### src/rtl/smc_step_scheduler.sv
// Control-period scheduler for the SMC loop: sample tick, sensor acquisition, one nominal-model
// step with held input, then publication of the saturated tracking error.
module smc_step_scheduler #(
    parameter int unsigned PERIOD_CYCLES = 5000,
    parameter int unsigned ACQ_TIMEOUT   = 64,
    parameter int unsigned SETTLE_CYCLES = 2    // must be at least 1
) (
    input  logic        clk,
    input  logic        rst_n,
    input  logic        enable,
    input  logic        sens_valid,
    output logic        sens_ready,
    input  logic [31:0] sens_theta,
    input  logic [31:0] u_in,
    input  logic        u_valid,
    output logic [31:0] u_t,
    output logic        model_step,
    input  logic [31:0] model_u,
    input  logic [31:0] model_udot,
    output logic [31:0] err,
    output logic [31:0] err_dot,
    output logic        out_valid,
    output logic        stale,
    output logic        overrun,
    output logic [7:0]  overrun_cnt
);

    localparam int unsigned PW      = $clog2(PERIOD_CYCLES);
    localparam int unsigned SEQ_MAX = (ACQ_TIMEOUT > SETTLE_CYCLES) ? ACQ_TIMEOUT : SETTLE_CYCLES;
    localparam int unsigned CW      = $clog2(SEQ_MAX + 1) + 1;

    typedef enum logic [2:0] {
        StIdle,
        StWaitTick,
        StAcquire,
        StStep,
        StSettle,
        StPublish
    } state_e;

    state_e        state_q, state_d;
    logic [PW-1:0] period_q, period_d;
    logic [CW-1:0] cyc_q, cyc_d;
    logic [31:0]   theta_q, theta_d;
    logic [31:0]   u_pend_q, u_pend_d;
    logic [31:0]   u_t_q, u_t_d;
    logic [31:0]   err_q, err_d;
    logic [31:0]   err_dot_q, err_dot_d;
    logic          stale_q, stale_d;
    logic          overrun_q, overrun_d;
    logic [7:0]    overrun_cnt_q, overrun_cnt_d;
    logic          sens_ready_q, sens_ready_d;
    logic          model_step_q, model_step_d;
    logic          out_valid_q, out_valid_d;
    logic          tick;
    logic [32:0]   diff;
    logic [31:0]   err_sat;

    // 33-bit difference so that the sign of the true result survives before clamping.
    always_comb begin
        diff = {model_u[31], model_u} - {theta_q[31], theta_q};
        if (diff[32] != diff[31]) begin
            err_sat = diff[32] ? 32'h8000_0000 : 32'h7FFF_FFFF;
        end else begin
            err_sat = diff[31:0];
        end
    end

    always_comb begin
        state_d       = state_q;
        cyc_d         = cyc_q + 1'b1;
        theta_d       = theta_q;
        u_pend_d      = u_valid ? u_in : u_pend_q;
        u_t_d         = u_t_q;
        err_d         = err_q;
        err_dot_d     = err_dot_q;
        stale_d       = stale_q;
        overrun_d     = overrun_q;
        overrun_cnt_d = overrun_cnt_q;

        tick = (state_q != StIdle) && (period_q == PW'(PERIOD_CYCLES - 1));
        if ((state_q == StIdle) || !enable || tick) begin
            period_d = '0;
        end else begin
            period_d = period_q + 1'b1;
        end

        // Ticks that land mid-sequence are dropped and only counted.
        if (tick && (state_q != StWaitTick)) begin
            overrun_d = 1'b1;
            if (overrun_cnt_q != 8'hFF) begin
                overrun_cnt_d = overrun_cnt_q + 1'b1;
            end
        end

        unique case (state_q)
            StIdle: begin
                if (enable) begin
                    state_d = StWaitTick;
                end
            end
            StWaitTick: begin
                if (tick) begin
                    state_d = StAcquire;
                    cyc_d   = '0;
                end
            end
            StAcquire: begin
                if (sens_valid) begin
                    theta_d = sens_theta;
                    stale_d = 1'b0;
                    state_d = StStep;
                end else if (cyc_q == CW'(ACQ_TIMEOUT)) begin
                    stale_d = 1'b1;
                    state_d = StStep;
                end
            end
            StStep: begin
                u_t_d   = u_pend_q;
                state_d = StSettle;
                cyc_d   = '0;
            end
            StSettle: begin
                if (cyc_q == CW'(SETTLE_CYCLES - 1)) begin
                    state_d = StPublish;
                    if (enable) begin
                        err_d     = err_sat;
                        err_dot_d = model_udot;
                    end
                end
            end
            StPublish: begin
                state_d = StWaitTick;
            end
            default: begin
                state_d = StIdle;
            end
        endcase

        if (!enable) begin
            state_d = StIdle;
        end

        // Strobes are registered decodes of the next state.
        sens_ready_d = (state_d == StAcquire);
        model_step_d = (state_d == StStep);
        out_valid_d  = (state_d == StPublish);
    end

    always_ff @(posedge clk or negedge rst_n) begin
        if (!rst_n) begin
            state_q       <= StIdle;
            period_q      <= '0;
            cyc_q         <= '0;
            theta_q       <= '0;
            u_pend_q      <= '0;
            u_t_q         <= '0;
            err_q         <= '0;
            err_dot_q     <= '0;
            stale_q       <= 1'b0;
            overrun_q     <= 1'b0;
            overrun_cnt_q <= '0;
            sens_ready_q  <= 1'b0;
            model_step_q  <= 1'b0;
            out_valid_q   <= 1'b0;
        end else begin
            state_q       <= state_d;
            period_q      <= period_d;
            cyc_q         <= cyc_d;
            theta_q       <= theta_d;
            u_pend_q      <= u_pend_d;
            u_t_q         <= u_t_d;
            err_q         <= err_d;
            err_dot_q     <= err_dot_d;
            stale_q       <= stale_d;
            overrun_q     <= overrun_d;
            overrun_cnt_q <= overrun_cnt_d;
            sens_ready_q  <= sens_ready_d;
            model_step_q  <= model_step_d;
            out_valid_q   <= out_valid_d;
        end
    end

    assign sens_ready  = sens_ready_q;
    assign model_step  = model_step_q;
    assign out_valid   = out_valid_q;
    assign u_t         = u_t_q;
    assign err         = err_q;
    assign err_dot     = err_dot_q;
    assign stale       = stale_q;
    assign overrun     = overrun_q;
    assign overrun_cnt = overrun_cnt_q;

endmodule

### config.mk
export PLATFORM = ihp-sg13g2
export DESIGN_NAME = smc_step_scheduler
export DESIGN_NICKNAME = d
export VERILOG_FILES = /design/src/rtl/smc_step_scheduler.sv
export SDC_FILE = /design/constraint.sdc
export NUM_CORES = 1
export LEC_CHECK = 0
export ABC_CLOCK_PERIOD_IN_PS = 6200
export BUFFER_PORTS_ARGS = -buffer_cell sg13g2_buf_2
export CAP_MARGIN = 20
export CORE_MARGIN = 20
export CORE_UTILIZATION = 55
export CTS_CLUSTER_DIAMETER = 150
export DETAILED_ROUTE_END_ITERATION = 6
export PLACE_DENSITY_LB_ADDON = 0.12
export SLEW_MARGIN = 20
export SYNTH_ARGS = -nofsm -noshare
export SYNTH_HDL_FRONTEND = slang
export SYNTH_SLANG_ARGS = --single-unit
### constraint.sdc
create_clock -name clk -period 6.2 [get_ports clk]
set_clock_uncertainty 0.1 [all_clocks]
set_input_delay 0.31 -clock clk [delete_from_list [all_inputs] [get_ports clk]]
set_output_delay 0.31 -clock clk [all_outputs]
set_load 0.05 [all_outputs]
==> impl_metrics.toml, run 1 <==
[route]
vias_per_cell = 5.914
drcViolationCount = 0
antenna_violating_nets_post_route = 0
postRouteWirelength_um = 35940
drt_pass1_iterations = 4
routedWlPerCell_um = 28.32
routed-via-count = 7505
first_iter_violations = 299

[run]
cap_viol_max_count = 0

[floorplanning]
core_area_um2 = 31210
die_w_um = 219.8
n_tap_cell = 0
die_h_um = 219.8
boundaryPins = 242
row_count = 46
initial_core_utilization = 0.5697
full_die_area_um2 = 48320

[logic_synthesis]
yosys.cell_count.top_type = "sg13g2_dfrbpq_1"
top_cell_type_s_share_of_synthesized_area = 0.5427
synth.top_cells.by_area = "sg13g2_dfrbpq_1 54%, sg13g2_mux2_1 13%, sg13g2_nand2_1 3.9%, sg13g2_xnor2_1 3.3%, sg13g2_nor2_1 3.0%"
post_synth_num_cell_types = 36
synth.cell_area_um2 = 17780
postSynth.topFlopCell = "sg13g2_dfrbpq_1"
post_synth_most_frequent_cells = "197 x sg13g2_dfrbpq_1, 129 x sg13g2_mux2_1, 95 x sg13g2_nand2_1"
synth.yosys.seq_area_share = 0.5427
syn_nets = 1073
synth_area_leader_cell = "sg13g2_dfrbpq_1"
syn_avg_cell_area_um2 = 18.92
syn_inst = 940
yosys_register_bits = 197
synth_warnings = 1

[timing]
normalized_max_slew_margin = 0.8177
final-setup-viol-count = 0
worst_pin_slew_ns = 0.4571
final.period_utilization = 0.4093
holdWs_ns = 0.02895
final_hold_viol_count = 0
final.setup.tns_ns = 0
timing.fmax_ghz = 0.3941
max_fanout_violation_count = 1
final_critical_path_setup_slack_ns = 3.663
drv_slew = 0
rsz0062_at_grt = "no"
min_period_ns = 2.537

[min_path]
worstHoldPathType = "in2reg"

[grt]
first_global_vias = 7944
grt_antenna_before_repair = 0
grt_overflow_total = 0
grt_use_total = 0.09681
grt_max_degree = 17
grt_first_pass_wirelength_um = 53990

[clock_tree]
cts_inserted_buffers = 49
post-cts-setup-buffer-count = 0
cts_tree = "built"
cts-htree-levels = 5
clockRootBuffer = "sg13g2_buf_8"
cts-root-to-sink-buffers = 3
clkSlewWorstSetupHoldPaths_ns = 0.03
clock_sink_count = 197
cts_resized = 0
worst_skew_late_latency_ns = 0.38

[run_status]
violations = "max-fanout violations"
outcome = "complete, but fails checks"

[placed_design]
preCtsSetupSlack_ns = 3.557
post-dp-hpwl_um = 28570
place.gp.congestion = 0.5768
portBuffers = 241

[final_layout]
nNetsFinal = 1399
antennaDiodeCount = 0
drive_gt1_frac = 0.2333
fillers = 1403
area_growth_syn_to_layout_pct = 22.39

[worst_setup_path]
cp-end-kind = "register"
crit_path_start_kind = "register"
critPathMaxFanout = 8
critPathRequiredTime_ns = 6.33
timing.setup.critical_path_class = "reg2reg"
critPathArrivalTime_ns = 2.67

[pwr]
cellPowerDensity_nw_per_um2 = 138.2
irDropWorstVdd_uv = 3810
total_power_mw = 3.008
leakage_nw = 757.7
-- path summary, 6_finish.rpt --
check                               startpoint        endpoint  slack (ns)  depth (start not counted)
worst max-delay path                theta_q[2]          err[6]        3.66                         13
worst min-delay path            model_udot[28]     err_dot[28]        0.03                          2
worst max register to register      theta_q[2]          err[6]        3.66                         13
worst min register to register         overrun         overrun        0.18                          1
max in group asynchronous                rst_n      err_dot[6]        4.77                          6
min in group asynchronous                rst_n  overrun_cnt[4]        0.22                          2
-- layer usage --
metal | part of all wire | vias up | track usage | routed length, um
Metal1 | - | 3970 | - | -
Metal2 | 0.51 | 3439 | 0.2254 | 18270
Metal3 | 0.48 | 94 | 0.1673 | 17230
Metal4 | 0.012 | 2 | 0.0006426 | 443
Metal5 | 0.000056 | - | 0 | 2
-- worst max-delay path, cell delays in order (launching register included) --
cell,delay (ns)
sg13g2_dfrbpq_1,0.24
sg13g2_nand2b_1,0.11
sg13g2_o21ai_1,0.14
sg13g2_a22oi_1,0.16
sg13g2_a221oi_1,0.21
sg13g2_or4_1,0.19
sg13g2_a22oi_1,0.16
sg13g2_o21ai_1,0.16
sg13g2_and3_2,0.18
sg13g2_or4_1,0.13
sg13g2_buf_1,0.15
sg13g2_buf_1,0.18
sg13g2_buf_1,0.19
sg13g2_nand3_1,0.09
-- cell families after synthesis --
group	share of synthesized area
XOR/XNOR	0.06122
buffers and inverters	0.04357
multiplexers	0.1316
AO/OA/AOI/OAI	0.06335
flip-flops	0.5427
AND/OR/NAND/NOR	0.1575
-- cell type report --
type	instances	area [um^2]	area share
multi-input combinational	644	7357	0.3381
clock inverter	5	27.22	0.001251
sequential	197	9651	0.4434
inverter	49	274.0	0.01259
clock buffer	49	1504	0.06911
timing repair buffer	325	2950	0.1356
-- power breakdown --
group / switching (mW) / total, mW / internal, mW
Sequential: 0.00747 / 1.74 / 1.73
Combinational: 0.0578 / 0.118 / 0.0600
Clock: 0.383 / 1.15 / 0.768
Total: 0.449 / 3.01 / 2.56
-- what timing repair did --
action / in CTS / in global routing
endpoints found under the setup margin: 0 / 0
endpoints found under the hold margin: 7 / 10
hold buffers: 7 / 10
-- sequential cells by signal (all words and copies together) (netlist names) --
signal / count
theta_q: 32
out_valid: 1
err_dot: 32
sens_ready: 1
err: 32
period_q: 13
cyc_q: 8
u_t: 32
stale: 1
overrun: 1
state_q: 3
overrun_cnt: 8
model_step: 1
u_pend_q: 32
-- metrics by stage --
stage | cells | instance area, um^2 | utilization
finish | 1269 | 21760 | 0.6972
global route | 1269 | 21760 | 0.6972
CTS | 1259 | 21600 | 0.6920
detailed placement | 1198 | 19950 | 0.6393
global placement | 1198 | 19950 | 0.6393
floorplan | 940 | 17780 | -
-- placed cells by master, fill, tap and decap left out, types with 2 or more instances in the layout --
master                  n
sg13g2_a21oi_1         33
sg13g2_and3_1           2
sg13g2_o21ai_1         45
sg13g2_buf_2          241
sg13g2_nand2_1         95
sg13g2_dlygate4sd3_1   17
sg13g2_a22oi_1          6
sg13g2_buf_1           67
sg13g2_buf_8           33
sg13g2_nand2b_1        30
sg13g2_and4_1           2
sg13g2_or2_1            7
sg13g2_buf_16          16
sg13g2_nor4_1           3
sg13g2_a21o_1          13
sg13g2_dfrbpq_1       197
sg13g2_nor2b_1         30
sg13g2_nand4_1          8
sg13g2_xnor2_1         41
sg13g2_or4_1            6
sg13g2_and2_1          14
sg13g2_xor2_1          34
sg13g2_or3_1            2
sg13g2_mux2_1         129
sg13g2_nor2_1          74
sg13g2_nand3b_1         4
sg13g2_nand3_1         39
sg13g2_a221oi_1        12
sg13g2_nor3_1          11
sg13g2_inv_1           52
Power figures use the tool's default switching activity.
==> run 2, diff against run 1 <==
Settings changed: ABC_CLOCK_PERIOD_IN_PS 6200 to 2300, CORE_UTILIZATION 55 to 50.
Clock period 6.2 ns to 2.3 ns, I/O delays scaled along.
==> run 2 against run 1 <==
Effect of this change:
- the run still ends with max-fanout violations unresolved
- sequential cell count unchanged
- register-to-register slack got worse by 3.5 ns
- final cell count increased by 7.7%
- critical path depth decreased by 2
- clock power increased to 2.7 times the previous value
- non-clock buffer count increased by 98
- global-route usage increased by 0.25 points
- worst hold slack got worse by 0.014 ns
- die area increased by 8.1%
- combinational power increased to 3.5 times the previous value
- largest cell class unchanged
==> impl_metrics.toml, run 2 (same netlist as run 1, synthesis figures left out) <==
[worst_setup_path]
critPathRequiredTime_ns = 2.47
worst_setup_slack_for_register_to_register_paths_ns = 0.15
most_common_cell_type_on_the_critical_path = "sg13g2_a221oi_1"
critPathMaxFanout = 4
timing.setup.critical_path_class = "reg2reg"
crit_path_start_kind = "register"
worstPathCellList = "inv_4 > a221oi_1 > a221oi_1 > nor4_2 > o21ai_1 > a21o_1 > a21oi_1 > nor2_1 > a221oi_1 > xnor2_1 > a21o_1"
cp-end-kind = "register"
critPathArrivalTime_ns = 2.31
cp_top_family = "compound AO/OA/AOI/OAI gates"
critical_path.max_stage_delay_ns = 0.24
path_buf_inv = 1
worst_path_max_delay_cell = "sg13g2_nor4_2"

[route]
drcViolationCount = 0
vias_per_cell = 5.747
routedWlPerCell_um = 29.16
drt_pass1_iterations = 4
postRouteWirelength_um = 39860
antenna_violating_nets_post_route = 0
first_iter_violations = 353
routed-via-count = 7856

[final_layout]
multiInputGateArea_um2 = 7368
layout.cells.most_common = "sg13g2_buf_2"
area_growth_syn_to_layout_pct = 31.16
fillers = 1602
ff_latch_area_um2 = 9653
antennaDiodeCount = 0
drive_gt1_frac = 0.2282
most-common-layout-cells = "251 x sg13g2_buf_2, 196 x sg13g2_dfrbpq_1, 129 x sg13g2_mux2_1, 102 x sg13g2_dlygate4sd3_1, 95 x sg13g2_nand2_1"
final_core_util = 0.6693
nNetsFinal = 1497

[timing]
drv_slew = 0
timing.fmax_ghz = 0.4660
worst_pin_slew_ns = 0.5840
final_hold_viol_count = 0
rsz0062_at_grt = "yes"
final.setup.tns_ns = 0
min_period_ns = 2.146
final-setup-viol-count = 0
normalized_max_slew_margin = 0.7671
max_fanout_violation_count = 1
final.period_utilization = 0.9330

[floorplanning]
boundaryPins = 242
initial_core_utilization = 0.5103
die_h_um = 228.6
row_count = 49
core_area_um2 = 34850
die_w_um = 228.6
full_die_area_um2 = 52250
n_tap_cell = 0

[grt]
grt_overflow_total = 0
grt_antenna_before_repair = 0
grt_max_degree = 17
first_global_vias = 8399
grt_use_total = 0.09927
grt_first_pass_wirelength_um = 59280

[run]
cap_viol_max_count = 0

[clock_tree]
worst_skew_late_latency_ns = 0.39
clock_sink_count = 197
cts_tree = "built"
clkSlewWorstSetupHoldPaths_ns = 0.03
clockRootBuffer = "sg13g2_buf_8"
cts-root-to-sink-buffers = 3
cts-htree-levels = 5
cts_inserted_buffers = 49

[run_status]
violations = "max-fanout violations"
outcome = "complete, but fails checks"

[placed_design]
portBuffers = 241
place.gp.congestion = 0.5228
post-dp-hpwl_um = 29250

[min_path]
worstHoldPathType = "in2reg"

[pwr]
cellPowerDensity_nw_per_um2 = 353.0
irDropWorstVdd_uv = 8575
leakage_nw = 914.5
## run 2: final cells by class
type                            count  share of cell area
Clock inverter                      5            0.001167
Timing Repair Buffer              423              0.1928
Multi-Input combinational cell    644              0.3159
Clock buffer                       49             0.06449
Inverter                           49             0.01175
Sequential cell                   197              0.4138
## run 2: path summary, 6_finish.rpt
path / start / to / depth (start not counted)
min reg2reg: period_q[0] / period_q[0] / 1
max in group asynchronous: rst_n / err[3] / 4
max reg2reg: theta_q[2] / err[30] / 11
min: model_u[1] / err[1] / 5
min in group asynchronous: rst_n / err[24] / 2
max: theta_q[2] / err[30] / 11
## run 2: worst reg2reg max path, stage delays in order, from the launching register on
cell and delay (ns):
sg13g2_dfrbpq_2 0.21, sg13g2_inv_4 0.04, sg13g2_a221oi_1 0.21, sg13g2_a221oi_1 0.20, sg13g2_nor4_2 0.24, sg13g2_o21ai_1 0.18, sg13g2_a21o_1 0.16, sg13g2_a21oi_1 0.14
sg13g2_nor2_1 0.11, sg13g2_a221oi_1 0.20, sg13g2_xnor2_1 0.14, sg13g2_a21o_1 0.12
## run 2: metrics by stage
| stage | hold slack [ns] | cells | instance area, um^2 | total power [mW] | setup WS, ns |
|---|---|---|---|---|---|
| floorplan | 0.1015 | 940 | 17780 | 4.854 | 0.3284 |
| global placement | 0.1679 | 1208 | 20080 | 5.020 | 0.1881 |
| detailed placement | 0.1724 | 1208 | 20080 | 5.022 | 0.04466 |
| CTS | 0.001677 | 1364 | 23280 | 8.264 | 0.01043 |
| global route | 0.04595 | 1367 | 23320 | 8.461 | -0.04293 |
| finish | 0.01481 | 1367 | 23320 | 8.233 | 0.1541 |
## run 2: routing by layer
layer / vias to the layer above / track usage / wire [um]
Metal1: 4167 / - / -
Metal2: 3605 / 0.2391 / 20680
Metal3: 84 / 0.1644 / 18510
Metal4: 0 / 0.001435 / 672
Metal5: - / 0 / 0
## run 2: timing repair
action / CTS / global route
setup endpoints to repair: 0 / 28
hold buffers: 102 / 0
setup buffers: 0 / 3
resized for setup: 0 / 7
endpoints found under the hold margin: 108 / 0
## run 2: report_power, final
part	switching (mW)	internal (mW)
registers	0.0182	4.66
clock network	1.06	2.07
logic	0.176	0.242
total	1.25	6.98
==> run 3, diff against run 2 <==
Settings changed: SETUP_SLACK_MARGIN set to 0.4.
==> run 3 against run 2 <==
Effect of this change:
- the run still ends with max-fanout violations unresolved
- clock-buffer cell count rose by 1
- core utilization rose by 2.3 points
- clock power barely moved
- total power rose by 0.44%
- final cell count rose by 5.4%
- worst hold slack improved by 0.0060 ns
- maximum frequency rose by 0.53%
- non-clock buffer count rose by 73
==> impl_metrics.toml, run 3 (same netlist as run 1, synthesis figures left out) <==
[clock_tree]
clkSlewWorstSetupHoldPaths_ns = 0.03
cts_inserted_buffers = 49
worst_skew_late_latency_ns = 0.37
cts-htree-levels = 5
clockRootBuffer = "sg13g2_buf_8"
cts-root-to-sink-buffers = 3
cts_tree = "built"
clock_sink_count = 197

[route]
drt_pass1_iterations = 5
drcViolationCount = 0
metal4WireLength_um = 600
postRouteWirelength_um = 41070
vias_per_cell = 5.704
antenna_violating_nets_post_route = 0
routedWlPerCell_um = 28.50
first_iter_violations = 432
routed-via-count = 8219
wl_metal2_um = 22080
metal3_length_um = 18390

[final_layout]
area_growth_syn_to_layout_pct = 35.75
postLayoutCellArea_um2 = 24140
antennaDiodeCount = 0
drive_gt1_frac = 0.2373
final_core_util = 0.6927
multiInputGateArea_um2 = 7423
layout.cells.most_common = "sg13g2_buf_2"
fillers = 1554
ff_latch_area_um2 = 9660
most-common-layout-cells = "252 x sg13g2_buf_2, 192 x sg13g2_dfrbpq_1, 129 x sg13g2_mux2_1, 125 x sg13g2_buf_1, 104 x sg13g2_dlygate4sd3_1"
nNetsFinal = 1570

[grt]
grt_first_pass_wirelength_um = 61810
grt_use_total = 0.1027
grt_antenna_before_repair = 0
first_global_vias = 8671
grt_overflow_total = 0
grt_max_degree = 17

[timing]
final.period_utilization = 0.9281
rsz0062_at_grt = "yes"
worst_pin_slew_ns = 0.5309
final-setup-viol-count = 0
holdWs_ns = 0.02084
drv_slew = 0
min_period_ns = 2.135
normalized_max_slew_margin = 0.7883
final_critical_path_setup_slack_ns = 0.1654
timing.fmax_ghz = 0.4685
max_fanout_violation_count = 1
final.setup.tns_ns = 0
final_hold_viol_count = 0

[worst_setup_path]
worst_r2r_path_depth = 26
timing.setup.critical_path_class = "reg2reg"
cp-end-kind = "register"
endpoint = "err[4]"
critical_path.reg2reg.startpoint = "theta_q[4]"
critPathRequiredTime_ns = 2.45
timing.critical_path.from = "theta_q[4]"
worst_setup_slack_for_register_to_register_paths_ns = 0.17
crit_path_start_kind = "register"
critPathMaxFanout = 3
crit-reg2reg-capture = "err[4]"
critPathArrivalTime_ns = 2.29

[min_path]
worstHoldPathType = "in2reg"

[pwr]
leakage_nw = 878.6
cellPowerDensity_nw_per_um2 = 342.6
irDropWorstVdd_uv = 8535

[placed_design]
preCtsSetupSlack_ns = 0.1461
placed_cell_area_um2 = 20140
post-dp-hpwl_um = 29500
place.gp.congestion = 0.5247
portBuffers = 241

[run]
cap_viol_max_count = 0

[floorplanning]
initial_core_utilization = 0.5103
full_die_area_um2 = 52250
die_w_um = 228.6
boundaryPins = 242
die_h_um = 228.6
n_tap_cell = 0
core_area_um2 = 34850
row_count = 49

[run_status]
outcome = "complete, but fails checks"
violations = "max-fanout violations"
[run 3: changes by cell type in the layout (fill, tap and decap cells not counted), moves of 4 or more]
cell and change:
sg13g2_buf_1 +59, sg13g2_buf_8 +12, sg13g2_dfrbpq_1 -4, sg13g2_dfrbpq_2 +4, sg13g2_nand2_1 -4, sg13g2_nand2_2 +4
[run 3: worst min-delay path by stage]
| stage | from | endpoint | slack (ns) | depth (start not counted) |
|---|---|---|---|---|
| after floorplan | enable | state_q[2] | 0.10 | 1 |
| after global placement | period_q[0] | period_q[0] | 0.18 | 1 |
| after detailed placement | overrun | overrun | 0.18 | 1 |
| after CTS | model_u[2] | err[2] | 0.01 | 5 |
| after global routing | model_u[2] | err[2] | 0.01 | 5 |
| final | model_u[2] | err[2] | 0.02 | 5 |
[run 3: power breakdown]
part | switching [mW] | internal (mW)
Sequential | 0.0193 | 4.67
Clock | 1.07 | 2.08
Combinational | 0.183 | 0.257
Total | 1.27 | 7.00
[run 3: final cells by class]
type                            count  share of cell area
Sequential cell                   197              0.4002
Multi-Input combinational cell    644              0.3075
Timing Repair Buffer              496              0.2172
Clock buffer                       50             0.06261
Inverter                           49             0.01142
Clock inverter                      5            0.001127
[run 3: what timing repair did]
| item | in CTS | in global routing |
|---|---|---|
| pin swaps | 33 | 16 |
| setup buffers | 58 | 8 |
| endpoints found under the hold margin | 107 | 0 |
| setup endpoints to repair | 58 | 63 |
| hold buffers | 104 | 0 |
| resized for setup | 36 | 18 |
| cloned | 0 | 0 |
[run 3: metrics by stage]
stage                     cells  power [mW]
after floorplan             940       4.854
after global routing       1441       8.477
final                      1441       8.270
after CTS                  1433       8.276
after global placement     1216       5.023
after detailed placement   1216       5.027
[run 3: layer usage]
metal   track usage  up-vias  share of wire
Metal1            -     4320              -
Metal2       0.2554     3781           0.54
Metal3       0.1652      116           0.45
Metal4            0        2          0.015
Metal5            0        -        0.00017
[run 3: critical path, cell delays in order (launching register included)]
cell and delay (ns):
sg13g2_dfrbpq_2 0.19, sg13g2_nand2b_2 0.09, sg13g2_buf_1 0.07, sg13g2_buf_1 0.06
sg13g2_buf_1 0.06, sg13g2_buf_1 0.07, sg13g2_buf_1 0.07, sg13g2_buf_1 0.06
sg13g2_buf_1 0.06, sg13g2_buf_1 0.06, sg13g2_buf_1 0.07, sg13g2_buf_1 0.06
sg13g2_buf_1 0.07, sg13g2_buf_1 0.07, sg13g2_buf_1 0.07, sg13g2_buf_2 0.07
sg13g2_buf_1 0.06, sg13g2_buf_1 0.07, sg13g2_buf_1 0.06, sg13g2_buf_1 0.06
sg13g2_buf_1 0.06, sg13g2_buf_1 0.06, sg13g2_buf_2 0.07, sg13g2_nand2_2 0.05
sg13g2_xnor2_1 0.11, sg13g2_nand2_1 0.05, sg13g2_nand3_1 0.05
